==> config.mk <==
export PLATFORM = asap7
export DESIGN_NAME = pop_button_conditioner
export DESIGN_NICKNAME = d
export VERILOG_FILES = /design/src/rtl/pop_ui_pkg.sv /design/src/rtl/pop_button_channel.sv /design/src/rtl/pop_button_conditioner.sv
export SDC_FILE = /design/constraint.sdc
export NUM_CORES = 1
export LEC_CHECK = 0
export BUFFER_PORTS_ARGS = -buffer_cell BUFx2_ASAP7_75t_R
export CAP_MARGIN = 25
export CORE_UTILIZATION = 30
export CORNER = WC
export CTS_CLUSTER_SIZE = 8
export DETAILED_ROUTE_END_ITERATION = 7
export PLACE_DENSITY = 0.51
export SYNTH_ARGS = -nofsm -noshare
export SYNTH_HDL_FRONTEND = slang
export SYNTH_SLANG_ARGS = --single-unit
==> constraint.sdc <==
# times in ps, capacitances in fF
create_clock -name clk_2M5 -period 630 [get_ports clk_2M5]
set_input_delay 31.5 -clock clk_2M5 [delete_from_list [all_inputs] [get_ports clk_2M5]]
set_output_delay 31.5 -clock clk_2M5 [all_outputs]
set_load 1 [all_outputs]
==> src/rtl/pop_ui_pkg.sv <==
// Shared definitions for the POP front-panel button conditioner: repeat FSM
// states, button indices and default timing at 2.5 MHz.
package pop_ui_pkg;

  typedef enum logic [1:0] {
    RPT_IDLE   = 2'd0,
    RPT_DELAY  = 2'd1,
    RPT_REPEAT = 2'd2
  } rpt_state_t;

  localparam int unsigned NUM_BTN       = 4;
  localparam int unsigned BTN_PIE_PLUS  = 0;
  localparam int unsigned BTN_PIE_MINUS = 1;
  localparam int unsigned BTN_FP_PLUS   = 2;
  localparam int unsigned BTN_FP_MINUS  = 3;

  localparam int unsigned DEF_DEBOUNCE_CYCLES = 25000;    // 10 ms
  localparam int unsigned DEF_REPEAT_DELAY    = 1250000;  // 500 ms
  localparam int unsigned DEF_REPEAT_PERIOD   = 250000;   // 100 ms
  localparam int unsigned DEF_CNT_W           = 21;

  // Opposing buttons of one adjust pair held together cancel each other.
  function automatic logic pair_conflict(input logic plus, input logic minus);
    return plus & minus;
  endfunction

endpackage

==> src/rtl/pop_button_channel.sv <==
// One pushbutton: two-flop synchroniser, debounce filter and press-and-hold
// auto-repeat FSM producing a one-cycle raw_pulse per press/repeat.
module pop_button_channel
  import pop_ui_pkg::*;
#(
  parameter int unsigned DEBOUNCE_CYCLES = DEF_DEBOUNCE_CYCLES,
  parameter int unsigned REPEAT_DELAY    = DEF_REPEAT_DELAY,
  parameter int unsigned REPEAT_PERIOD   = DEF_REPEAT_PERIOD,
  parameter logic        REPEAT_EN       = 1'b1,
  parameter int unsigned CNT_W           = DEF_CNT_W
) (
  input  logic clk_2M5,
  input  logic reset_n,
  input  logic btn_n,
  output logic held,
  output logic raw_pulse
);

  localparam logic [CNT_W-1:0] DB_LAST  = CNT_W'(DEBOUNCE_CYCLES - 1);
  localparam logic [CNT_W-1:0] DLY_LAST = CNT_W'(REPEAT_DELAY - 1);
  localparam logic [CNT_W-1:0] PER_LAST = CNT_W'(REPEAT_PERIOD - 1);

  logic [1:0]       sync_ff;
  logic             sync;
  logic [CNT_W-1:0] db_cnt;
  logic [CNT_W-1:0] db_nxt;
  logic             held_nxt;
  logic [CNT_W-1:0] rpt_cnt;
  rpt_state_t       state;

  always_ff @(posedge clk_2M5 or negedge reset_n) begin
    if (!reset_n) begin
      sync_ff <= '1;
    end else begin
      sync_ff <= {sync_ff[0], btn_n};
    end
  end

  assign sync = ~sync_ff[1];

  always_comb begin
    held_nxt = held;
    db_nxt   = '0;
    if (sync != held) begin
      if (db_cnt == DB_LAST) begin
        held_nxt = sync;
      end else begin
        db_nxt = db_cnt + CNT_W'(1);
      end
    end
  end

  always_ff @(posedge clk_2M5 or negedge reset_n) begin
    if (!reset_n) begin
      held   <= 1'b0;
      db_cnt <= '0;
    end else begin
      held   <= held_nxt;
      db_cnt <= db_nxt;
    end
  end

  // The FSM follows held_nxt so raw_pulse registers on the same edge as held;
  // the top's output register then places the press strobe one cycle later.
  always_ff @(posedge clk_2M5 or negedge reset_n) begin
    if (!reset_n) begin
      state     <= RPT_IDLE;
      rpt_cnt   <= '0;
      raw_pulse <= 1'b0;
    end else begin
      raw_pulse <= 1'b0;
      if (!held_nxt) begin
        state   <= RPT_IDLE;
        rpt_cnt <= '0;
      end else begin
        case (state)
          RPT_IDLE: begin
            raw_pulse <= 1'b1;
            rpt_cnt   <= '0;
            state     <= RPT_DELAY;
          end
          RPT_DELAY: begin
            if (REPEAT_EN) begin
              if (rpt_cnt == DLY_LAST) begin
                raw_pulse <= 1'b1;
                rpt_cnt   <= '0;
                state     <= RPT_REPEAT;
              end else begin
                rpt_cnt <= rpt_cnt + CNT_W'(1);
              end
            end
          end
          RPT_REPEAT: begin
            if (rpt_cnt == PER_LAST) begin
              raw_pulse <= 1'b1;
              rpt_cnt   <= '0;
            end else begin
              rpt_cnt <= rpt_cnt + CNT_W'(1);
            end
          end
          default: begin
            state   <= RPT_IDLE;
            rpt_cnt <= '0;
          end
        endcase
      end
    end
  end

endmodule

==> src/rtl/pop_button_conditioner.sv <==
// Four-button front-panel conditioner for the POP timer adjust inputs:
// per-button channels plus opposing-pair suppression and registered strobes.
module pop_button_conditioner
  import pop_ui_pkg::*;
#(
  parameter int unsigned DEBOUNCE_CYCLES = DEF_DEBOUNCE_CYCLES,
  parameter int unsigned REPEAT_DELAY    = DEF_REPEAT_DELAY,
  parameter int unsigned REPEAT_PERIOD   = DEF_REPEAT_PERIOD,
  parameter logic        REPEAT_EN       = 1'b1,
  parameter int unsigned CNT_W           = DEF_CNT_W
) (
  input  logic                 clk_2M5,
  input  logic                 reset_n,
  input  logic [NUM_BTN-1:0]   btn_n,
  output logic [NUM_BTN-1:0]   strobe,
  output logic [NUM_BTN-1:0]   held
);

  logic [NUM_BTN-1:0] raw_pulse;
  logic [NUM_BTN-1:0] mask;
  logic               pie_conflict;
  logic               fp_conflict;

  for (genvar g = 0; g < NUM_BTN; g++) begin : g_chan
    pop_button_channel #(
      .DEBOUNCE_CYCLES (DEBOUNCE_CYCLES),
      .REPEAT_DELAY    (REPEAT_DELAY),
      .REPEAT_PERIOD   (REPEAT_PERIOD),
      .REPEAT_EN       (REPEAT_EN),
      .CNT_W           (CNT_W)
    ) u_chan (
      .clk_2M5   (clk_2M5),
      .reset_n   (reset_n),
      .btn_n     (btn_n[g]),
      .held      (held[g]),
      .raw_pulse (raw_pulse[g])
    );
  end

  assign pie_conflict = pair_conflict(held[BTN_PIE_PLUS], held[BTN_PIE_MINUS]);
  assign fp_conflict  = pair_conflict(held[BTN_FP_PLUS], held[BTN_FP_MINUS]);

  // Masked pulses are dropped outright; the channel FSMs keep their timing.
  always_comb begin
    mask                = '0;
    mask[BTN_PIE_PLUS]  = pie_conflict;
    mask[BTN_PIE_MINUS] = pie_conflict;
    mask[BTN_FP_PLUS]   = fp_conflict;
    mask[BTN_FP_MINUS]  = fp_conflict;
  end

  always_ff @(posedge clk_2M5 or negedge reset_n) begin
    if (!reset_n) begin
      strobe <= '0;
    end else begin
      strobe <= raw_pulse & ~mask;
    end
  end

endmodule
==> results of run 1 <==
-- kinds of logic (layout without fill, tap and decap cells) --
kind of cell / Yosys count / after routing / share of synthesized area (%)
other: 1 / 196 / 0.0305
buffers and inverters: 83 / 117 / 3.40
AOI/OAI and AO/OA: 76 / 76 / 6.53
xor gates and xnor gates: 46 / 46 / 5.14
DFF: 196 / 196 / 51.8
and+or+nand+nor: 505 / 505 / 33.1
-- worst min-delay path by stage --
stage,slack [ps],cells past startpoint,start,end
CTS,3,4,reset_n,g_chan[3].u_chan.rpt_cnt[18]$_DFF_PN0_
global route,2,4,reset_n,g_chan[3].u_chan.rpt_cnt[12]$_DFF_PN0_
floorplan,-11,0,reset_n,g_chan[0].u_chan.sync_ff[0]$_DFF_PN1_
global placement,38,1,btn_n[1],g_chan[1].u_chan.sync_ff[0]$_DFF_PN1_
finish,7,4,reset_n,g_chan[3].u_chan.rpt_cnt[11]$_DFF_PN0_
detailed placement,38,1,btn_n[1],g_chan[1].u_chan.sync_ff[0]$_DFF_PN1_
-- cells in the mapped netlist (8+ instances only) --
library cell | instances | area, um^2
DFFASRHQNx1 | 196 | 74.3
AND3x1 | 101 | 8.84
NAND2x1 | 83 | 7.26
OR3x1 | 63 | 5.51
AND4x1 | 58 | 5.92
OAI21x1 | 46 | 5.37
AND2x2 | 45 | 3.94
INVx1 | 45 | 1.97
OR2x2 | 38 | 3.32
OR4x1 | 38 | 3.88
XOR2x2 | 36 | 5.77
BUFx2 | 32 | 2.33
NOR2x1 | 25 | 2.19
OR5x1 | 19 | 2.22
AND5x1 | 12 | 1.40
XNOR2x2 | 10 | 1.60
AND4x2 | 8 | 0.933
OA21x2 | 8 | 0.816
-- metal layers --
metal  global-route usage [%]  wire length, um
M4                       1.64              107
M2                       12.8             1060
M7                          0                0
M6                          0                0
M3                       9.97             1160
M5                       1.66               44
-- final cells by class --
| class | instances | area (um^2) | share of cell area (%) |
|---|---|---|---|
| tap | 160 | 4.67 | 2.84 |
| sequential | 196 | 74.3 | 45.3 |
| tie | 196 | 8.57 | 5.22 |
| inverter | 45 | 1.97 | 1.20 |
| multi-input combinational | 627 | 64.3 | 39.2 |
| clock inverter | 10 | 0.831 | 0.506 |
| clock buffer | 22 | 6.27 | 3.82 |
| timing repair buffer | 40 | 3.24 | 1.97 |
-- placed cells by master (no fill, tap or decap), types with 4 or more instances in the layout --
| cell type | synthesis | layout |
|---|---|---|
| BUFx2 | 32 | 34 |
| XNOR2x2 | 10 | 10 |
| NAND2x1 | 83 | 83 |
| OR3x1 | 63 | 63 |
| AOI21x1 | 5 | 5 |
| BUFx16f | 0 | 16 |
| NAND3x1 | 5 | 5 |
| OA211x2 | 5 | 5 |
| TIEHIx1 | 1 | 196 |
| AND4x2 | 8 | 8 |
| NOR2x1 | 25 | 25 |
| INVx3 | 0 | 7 |
| OAI21x1 | 46 | 46 |
| AND4x1 | 58 | 58 |
| AND5x1 | 12 | 12 |
| OR2x2 | 38 | 38 |
| NOR3x1 | 4 | 4 |
| AND3x1 | 101 | 101 |
| BUFx8 | 0 | 5 |
| XOR2x2 | 36 | 36 |
| OR4x1 | 38 | 38 |
| DFFASRHQNx1 | 196 | 196 |
| INVx1 | 45 | 45 |
| OR5x1 | 19 | 19 |
| AND2x2 | 45 | 45 |
| OA21x2 | 8 | 8 |
-- stage by stage --
| step | instances | power (mW) |
|---|---|---|
| 6_report | 1296 | 0.477 |
| 5_1_grt | 1296 | 0.495 |
| 4_1_cts | 1296 | 0.484 |
| 3_5_place_dp | 1245 | 0.191 |
| 3_3_place_gp | 1245 | 0.191 |
| 2_1_floorplan | 1102 | 0.183 |
-- power groups by stage --
stage / clock [mW] / combinational, mW / sequential (mW)
2_1_floorplan: 0 / 0.0135 / 0.170
3_3_place_gp: 0 / 0.0212 / 0.170
3_5_place_dp: 0 / 0.0212 / 0.170
4_1_cts: 0.295 / 0.0230 / 0.166
5_1_grt: 0.304 / 0.0250 / 0.166
6_report: 0.287 / 0.0229 / 0.166
-- registers in the layout (all words and copies together) (netlist names) --
signal	flops
g_chan.u_chan.sync_ff	8
g_chan.u_chan.held	4
strobe	4
g_chan.u_chan.rpt_cnt	84
g_chan.u_chan.raw_pulse	4
g_chan.u_chan.db_cnt	84
g_chan.u_chan.state	8
-- worst max-delay path, delay by kind of cell (launching register included) --
family / cells / cell delay, ps
AND/OR/NAND/NOR: 4 / 327
XOR/XNOR: 1 / 64
flip-flops: 1 / 115
==> results.md, run 1 <==
- Status: finished clean
- Mean Syn Cell Area: 0.158 um^2
- Layout cell share with drive strength beyond 1: 20.5%
- Final worst setup slack: 88.7 ps
- Register clock-pin slew on the reported worst setup and hold paths: 20 ps
- Final net count: 1129
- First-pass GRT wire length: 3940 um
- Sequential area share after synthesis: 51.8%
- Clock Skew: 9.66 ps
- Die area: 570 um^2
- Starting Density: a little under a third
- Vias in the first global route: approximately 8200
- Hold buffer count at CTS: 19
- R2R Setup Slk: 89 ps
- Inserted Diodes: 0
- Routed len/inst: around 1.8 um
- Sink Count: 196
- RSZ-0062 raised after global routing: false
- Crit path launch type: register
- Placed cell area: 156 um^2
- Clock share of power: between 60% and 70%
- Cts bufs inserted: 17
- Ys flop type: DFFASRHQNx1
- Gr ovfl total: 0
- PD cells: about 2900 mW/mm^2
- Clock Latency Late Sink: 118 ps
- Total Wirelength: 2370 um
- Slew margin rel.: 29.5%
- Fraction of registers with async set/reset: 100%
- Crit-path cells: OR5x2, OR3x2, OR5x1, XOR2x2, AND3x1
- Setup TNS: 0 ps
- CP Capture Type: register
- Die Width: about 24 um
- Worst hold margin: 6.65 ps
- Crit path from: g_chan[3].u_chan.rpt_cnt[0]$_DFF_PN0_
- Fin. Hold Viols: 0
- Leakage power: 1610 nW
- CP max stage delay: ~110 ps
- CTS tree: done
- Worst Path Required: 711 ps
- DRT iter0 DRCs: 159
- Total track usage: 5.29%
- Die Ht: 23.9 um
- Place WS: 89.4 ps
- Fin crit period: ~540 ps
- Seq pwr share: 34.9%
- DR vias: 8954
- Via density: roughly 6.9
- Net Sw Power: 0.134 mW
- R2r endpoint: g_chan[3].u_chan.rpt_cnt[16]$_DFF_PN0_
- R2R Path Start: g_chan[3].u_chan.rpt_cnt[0]$_DFF_PN0_
- Post-synthesis register bit count: 196
- Number of placement rows: 80
- Synth-to-Final Area Change: 14.4%
- Unique masters post-synth: 35
- Ports: 14
- Sw Share: 28.2%
- Critical path type: register to register
- Max-Cap Viols: 0
- Critical path peak fanout: 7
- Clock Tree Buf Depth: 2
- CP max stage cell: DFFASRHQNx1
- Combinational power share: 4.8%
- Max Fclk: ~1800 MHz
- Largest net degree at the start of global routing: 71
- Measured slew at the worst slew-check pin: 225 ps
- Syn Inst Count: around 910
- Post-CTS Setup Inserts: 0
- Data arrival, critical path: 623 ps
- CP endpoint: g_chan[3].u_chan.rpt_cnt[16]$_DFF_PN0_
- H-Tree Depth: 4
- Worst Hold Class: primary input to asynchronous set/reset pin
- Core Region: 471 um^2
- Setup violations, final: 0
- Port bufs: 13
- Ys Warns: 1
- VDD IR max: 2900 uV
- Max Slew Vio Count: 0
- Cell Area, Synth: 144 um^2
- Residual DRC: 0
- Design Area, Final: 164 um^2
- Layout Utilization: 34.8%
- Filler cells: ~2200
- P_int: 0.341 mW
- Router iterations before antenna repair: 3
- Tcrit/Tclk final: 85.9%
- Root Driver: BUFx8
- Post-route ant nets: 0
- Hpwl dp: 1590 um
- Gpl congestion: 0.517
- Reg2Reg Depth: 5
No activity file was read; power rests on OpenSTA's default activity.
==> inputs of run 2 (changes only) <==
Settings changed: REMOVE_ABC_BUFFERS from default to 1.
==> results.md, run 2 (synthesis gave the netlist of run 1 again) <==
- Net Sw Power: 0.149 mW (+11%)
- Fin. Hold Viols: 0 (unchanged)
- Clock Skew: 12.3 ps (+2.62 ps)
- Max Slew Vio Count: 0 (unchanged)
- CP max stage cell: DFFASRHQNx1
- Die area: 570 um^2 (unchanged)
- Die Width: 23.9 um (unchanged)
- First-pass GRT wire length: 4050 um (+2.8%)
- Residual DRC: 0 (unchanged)
- Post-route ant nets: 0 (unchanged)
- Layout cell share with drive strength beyond 1: 20.6% (+0.070 points)
- CTS tree: done
- Crit path launch type: register
- Sw Share: 31.4% (+3.2 points)
- Max Fclk: 1830 MHz (-0.96%)
- Gr ovfl total: 0 (unchanged)
- P_int: 0.325 mW (-4.7%)
- Final net count: 1130 (+0.089%)
- Crit-path cells: OR5x2, OR3x2, OR5x1, XOR2x2, AND3x1
- Setup violations, final: 0 (unchanged)
- Total track usage: 5.48% (+0.19 points)
- H-Tree Depth: 4 (unchanged)
- Slew margin rel.: 30.6% (+1.1 points)
- Gpl congestion: 0.521 (+0.77%)
- Register clock-pin slew on the reported worst setup and hold paths: 22 ps (+2 ps)
- Largest net degree at the start of global routing: 60 (-15%)
- Most frequent cells in the layout: 196 x DFFASRHQNx1, 196 x TIEHIx1, 101 x AND3x1, 83 x NAND2x1, 63 x OR3x1
- Combinational power share: 4.8% (about the same)
- DP Cell Count: 1246 (+0.080%)
- Root Driver: BUFx8
- PD cells: 2880 mW/mm^2 (-0.76%)
- DR vias: 9048 (+1.0%)
- Leakage power: 1610 nW (about the same)
- Non-Filler Instances: 1297 (+0.077%)
- Number of placement rows: 80 (unchanged)
- Fin crit period: 546 ps (+5.22 ps)
- Hpwl dp: 1650 um (+3.3%)
- CP max stage delay: 115 ps (about the same)
- Reg2Reg Depth: 5 (unchanged)
- Sink Count: 196 (unchanged)
- Measured slew at the worst slew-check pin: 222 ps (-3.45 ps)
- Status: finished clean
- Port bufs: 13 (unchanged)
- Placed cell area: 156 um^2 (about the same)
- RSZ-0062 raised after global routing: false
- M4 routed WL: 91 um (-15%)
- Via density: 6.98 (+0.97%)
- Cts bufs inserted: 17 (unchanged)
- Starting Density: 30.5% (unchanged)
- Seq pwr share: 35.0% (about the same)
- Clock Tree Buf Depth: 2 (unchanged)
- Inserted Diodes: 0 (unchanged)
- DRT M2 WL: 1070 um (+1.1%)
- Routed wl M3: 1220 um (+5.5%)
- VDD IR max: 1780 uV (-38%)
- Tcrit/Tclk final: 86.7% (+0.83 points)
- Max Used Layer: M5
- Hold buffer count at CTS: 19 (unchanged)
- Router iterations before antenna repair: 4 (+1)
- Routed len/inst: 1.89 um (+3.1%)
- Critical path peak fanout: 7 (unchanged)
- Largest regs: g_chan.u_chan.db_cnt x84, g_chan.u_chan.rpt_cnt x84
- Die Ht: 23.9 um (unchanged)
- CP Capture Type: register
- Filler cells: 2203 (+0.32%)
- Critical path type: register to register
- Vias in the first global route: 8385 (+2.0%)
- Setup TNS: 0 ps (unchanged)
- Total Wirelength: 2450 um (+3.2%)
- Clock Latency Late Sink: 121 ps (+3 ps)
- Ports: 14 (unchanged)
- Design Area, Final: 165 um^2 (+0.55%)
- Worst Hold Class: primary input to asynchronous set/reset pin
- Worst Path Required: 715 ps (+3 ps)
- Post-CTS Setup Inserts: 0 (unchanged)
- DRT iter0 DRCs: 209 (+31%)
- Data arrival, critical path: 631 ps (+9 ps)
- Synth-to-Final Area Change: 15.0%
- Core Region: 471 um^2 (unchanged)
- Max-Cap Viols: 0 (unchanged)
- Clock share of power: 60.3% (about the same)
-- run 2: worst max-delay path: cells and delay by family (launching register included) --
kind          cells  cell delay, ps
simple gates      4             330
xor+xnor          1              65
flops             1             115
-- run 2: final timing paths --
path / start / end / slack [ps]
max in group asynchronous: reset_n / g_chan[0].u_chan.sync_ff[1]$_DFF_PN1_ / 503
min in group clk_2M5: btn_n[1] / g_chan[1].u_chan.sync_ff[0]$_DFF_PN1_ / 16
worst max register to register: g_chan[3].u_chan.rpt_cnt[0]$_DFF_PN0_ / g_chan[3].u_chan.rpt_cnt[16]$_DFF_PN0_ / 84
worst min-delay path: reset_n / strobe[1]$_DFF_PN0_ / 7
worst max-delay path: g_chan[3].u_chan.rpt_cnt[0]$_DFF_PN0_ / g_chan[3].u_chan.rpt_cnt[16]$_DFF_PN0_ / 84
worst min register to register: g_chan[2].u_chan.sync_ff[0]$_DFF_PN1_ / g_chan[2].u_chan.sync_ff[1]$_DFF_PN1_ / 64
-- run 2: metrics by stage --
step           util, %  total power [mW]  hold slack [ps]  setup WS, ps
2_1_floorplan        -             0.183            -11.3           111
3_3_place_gp      33.0             0.191             38.5          92.2
3_5_place_dp      33.0             0.191             38.7          89.0
4_1_cts           35.0             0.482             8.75          84.5
5_1_grt           35.0             0.494             5.55          74.1
6_report          35.0             0.476             6.91          83.5
-- run 2: power by group through the flow --
stage | logic (mW) | registers (mW) | clock network, mW
global route | 0.0247 | 0.167 | 0.303
detailed placement | 0.0209 | 0.170 | 0
CTS | 0.0227 | 0.166 | 0.293
finish | 0.0226 | 0.166 | 0.287
floorplan | 0.0131 | 0.170 | 0
global placement | 0.0209 | 0.170 | 0
-- run 2: cell type report --
class,instances,area [um^2],share of cell area (%)
timing repair buffer,41,3.27,1.98
clock buffer,17,5.31,3.22
sequential,196,74.3,45.0
tap,160,4.67,2.83
clock inverter,15,2.67,1.62
multi-input combinational,627,64.3,39.0
tie,196,8.57,5.19
inverter,45,1.97,1.19
-- run 2: routing by layer --
metal	track usage [%]	up-vias
M5	2.00	0
M2	12.9	5336
M6	0	0
M7	0	-
M4	1.36	37
M1	-	3460
M3	10.7	215
==> inputs of run 3 (changes only) <==
Settings changed: ABC_AREA from default to 1.
==> results.md, run 3 <==
- Status: finished, violations left
- Failing checks: negative hold slack
- Clock Tree Buf Depth: 2 (unchanged)
- Largest regs: g_chan.u_chan.db_cnt x84, g_chan.u_chan.rpt_cnt x84
- Port bufs: 13 (unchanged)
- Most frequent cells in the layout: 230 x NOR2x1, 196 x DFFASRHQNx1, 196 x TIEHIx1, 160 x INVx1, 158 x NAND2x1
- Worst hold margin: -1.56 ps (-8.46 ps)
- Max-Cap Viols: 0 (unchanged)
- Synth top area cells: DFFASRHQNx1 42%, NOR2x1 11%, NAND2x1 7.8%, AND3x1 4.6%, XOR2x2 4.0%
- Inserted Diodes: 0 (unchanged)
- Hpwl dp: 2050 um (+25%)
- Slew margin rel.: 23.5% (-7.2 points)
- Filler cells: 2732 (+24%)
- Max Slew Vio Count: 0 (unchanged)
- Fin crit period: 496 ps (-50.4 ps)
- Ports: 14 (unchanged)
- Top-count cell post-synth: NOR2x1
- Router iterations before antenna repair: 4 (unchanged)
- Clock Latency Late Sink: 123 ps (+2 ps)
- Layout cell share with drive strength beyond 1: 19.4% (-1.2 points)
- Crit path from: g_chan[2].u_chan.db_cnt[10]$_DFF_PN0_
- Total track usage: 5.26% (-0.22 points)
- RSZ-0062 raised after global routing: false
- Residual DRC: 0 (unchanged)
- DRT iter0 DRCs: 137 (-34%)
- Max Fclk: 2020 MHz (+10%)
- Syn Inst Count: 1272 (+40%)
- Cell Area, Synth: 177 um^2 (+23%)
- Clock Skew: 14.4 ps (+2.18 ps)
- CTS tree: done
- Ys Warns: 1 (unchanged)
- First-pass GRT wire length: 4820 um (+19%)
- R2R Path Start: g_chan[2].u_chan.db_cnt[10]$_DFF_PN0_
- Number of placement rows: 89 (+11%)
- Root Driver: BUFx8
- Total Wirelength: 2840 um (+16%)
- Worst Path Required: 731 ps (+16 ps)
- Fin. Hold Viols: 1 (+1)
- CP Capture Type: register
- Via density: 6.21 (-11%)
- Synth-to-Final Area Change: 13.0%
- Gpl congestion: 0.535 (+2.6%)
- Ys flop type: DFFASRHQNx1
- Largest net degree at the start of global routing: 54 (-10%)
- Area of the multi-input gates: 93.5 um^2 (+45%)
- Critical path type: register to register
- R2R Setup Slk: 134 ps (+50 ps)
- Reg2Reg Depth: 8 (+3)
- Critical path peak fanout: 19 (+12)
- Unique masters post-synth: 31 (-11%)
- Vias in the first global route: 10000 (+20%)
- Routed len/inst: 1.67 um (-11%)
- Crit path launch type: register
- Setup TNS: 0 ps (unchanged)
- Register clock-pin slew on the reported worst setup and hold paths: 22 ps (about the same)
- H-Tree Depth: 4 (unchanged)
- Setup violations, final: 0 (unchanged)
- Leading cell type in the layout, fill and taps excluded: NOR2x1
- Sink Count: 196 (unchanged)
- Post-synth top area cell: DFFASRHQNx1
- Starting Density: 30.4% (-0.046 points)
- Final net count: 1514 (+34%)
- Die area: 692 um^2 (+21%)
- Data arrival, critical path: 597 ps (-34 ps)
- Most frequent cells after synthesis: 230 x NOR2x1, 196 x DFFASRHQNx1, 160 x INVx1
- Tcrit/Tclk final: 78.7% (-8.0 points)
- Leakage power: 1900 nW (+18%)
- FF+latch area: 74.3 um^2 (unchanged)
- Die Ht: 26.3 um (+10%)
- Layout Utilization: 34.4% (-0.65 points)
- Post-route ant nets: 0 (unchanged)
- Core Region: 583 um^2 (+24%)
- R2r endpoint: g_chan[2].u_chan.rpt_cnt[16]$_DFF_PN0_
- Mean Syn Cell Area: 0.139 um^2 (-12%)
- Worst Hold Class: primary input to asynchronous set/reset pin
- Die Width: 26.3 um (+10%)
- Fraction of registers with async set/reset: 100% (unchanged)
- Post-synthesis register bit count: 196 (unchanged)
- VDD IR max: 1740 uV (-2.6%)
- Total design power: 0.477 mW (+0.25%)
- Cts bufs inserted: 17 (unchanged)
- Hold buffer count at CTS: 19 (unchanged)
- Gr ovfl total: 0 (unchanged)
- DR vias: 10500 (+16%)
- Measured slew at the worst slew-check pin: 245 ps (+22.9 ps)
- Post-CTS Setup Inserts: 0 (unchanged)
- PD cells: 2380 mW/mm^2 (-17%)
- Sequential area share after synthesis: 41.9% (-9.8 points)
- Share of the synthesized area in the top cell type: 41.9% (-9.8 points)
==> run 3: cell count changes after synthesis, sizes merged, moves of 23 or more <==
cell / previous run / this run
BUF: 38 / 15
AND4: 66 / 10
OR2: 40 / 7
INV: 45 / 172
NAND2: 83 / 178
NOR2: 25 / 258
AOI21: 5 / 37
OR3: 64 / 15
AO21: 3 / 26
OR4: 40 / 1
NAND3: 5 / 43
==> run 3: cells by family (layout without fill, tap and decap cells) <==
kind of cell	Yosys count	after routing	synth area share, %
AOI/OAI and AO/OA	131	131	7.98
xor gates and xnor gates	63	63	5.70
buffers and inverters	187	240	5.27
DFF	196	196	41.9
other	1	196	0.0247
and+or+nand+nor	694	694	39.1
==> run 3: cell type report <==
class                   count  area share, %
inverters                 172           3.85
clock buffers              18           2.75
multi-input cells         888           46.7
tie cells                 196           4.28
clock inverters            13           1.22
well taps                 178           2.59
flip-flops and latches    196           37.1
repair buffers             37           1.51
==> run 3: metrics by stage <==
step	hold slack [ps]	setup slack [ps]	instance area [um^2]	instances
after floorplan	-11.3	179	184	1452
after global placement	38.5	141	191	1648
after detailed placement	38.4	137	191	1648
after CTS	1.95	131	200	1698
after global routing	1.37	104	200	1698
final	-1.56	134	200	1698
==> run 3: worst max-delay path by stage <==
stage                                             end  depth (start not counted)  slack, ps
6_report       g_chan[2].u_chan.rpt_cnt[16]$_DFF_PN0_                          8        134
5_1_grt         g_chan[0].u_chan.rpt_cnt[7]$_DFF_PN0_                          8        104
4_1_cts         g_chan[0].u_chan.rpt_cnt[7]$_DFF_PN0_                          8        131
3_5_place_dp   g_chan[2].u_chan.rpt_cnt[20]$_DFF_PN0_                          8        137
3_3_place_gp   g_chan[2].u_chan.rpt_cnt[16]$_DFF_PN0_                          8        141
2_1_floorplan  g_chan[2].u_chan.rpt_cnt[16]$_DFF_PN0_                          8        179
==> run 3: critical path, cell delays in order (launching register included) <==
cell and delay [ps]:
DFFASRHQNx1 121, NAND2x2 33, NOR2x1 31, NAND2x1 28, NOR2x1 25, NAND3x1 30
NAND2x2 29, NAND2x2 120, NOR2x1 54
==> run 3: routing by layer <==
metal	wire length, um	vias to the layer above	track usage [%]
M1	-	4240	-
M2	1280	6026	12.6
M3	1410	235	10.3
M4	119	36	1.54
M5	43	0	1.31
M6	0	0	0
M7	0	-	0
==> run 3: power breakdown <==
group / switching (mW) / leakage (nW) / internal [mW]
Combinational: 0.0181 / 1400 / 0.00562
Sequential: 0.00177 / 360 / 0.163
Clock: 0.128 / 144 / 0.159
Total: 0.148 / 1900 / 0.327
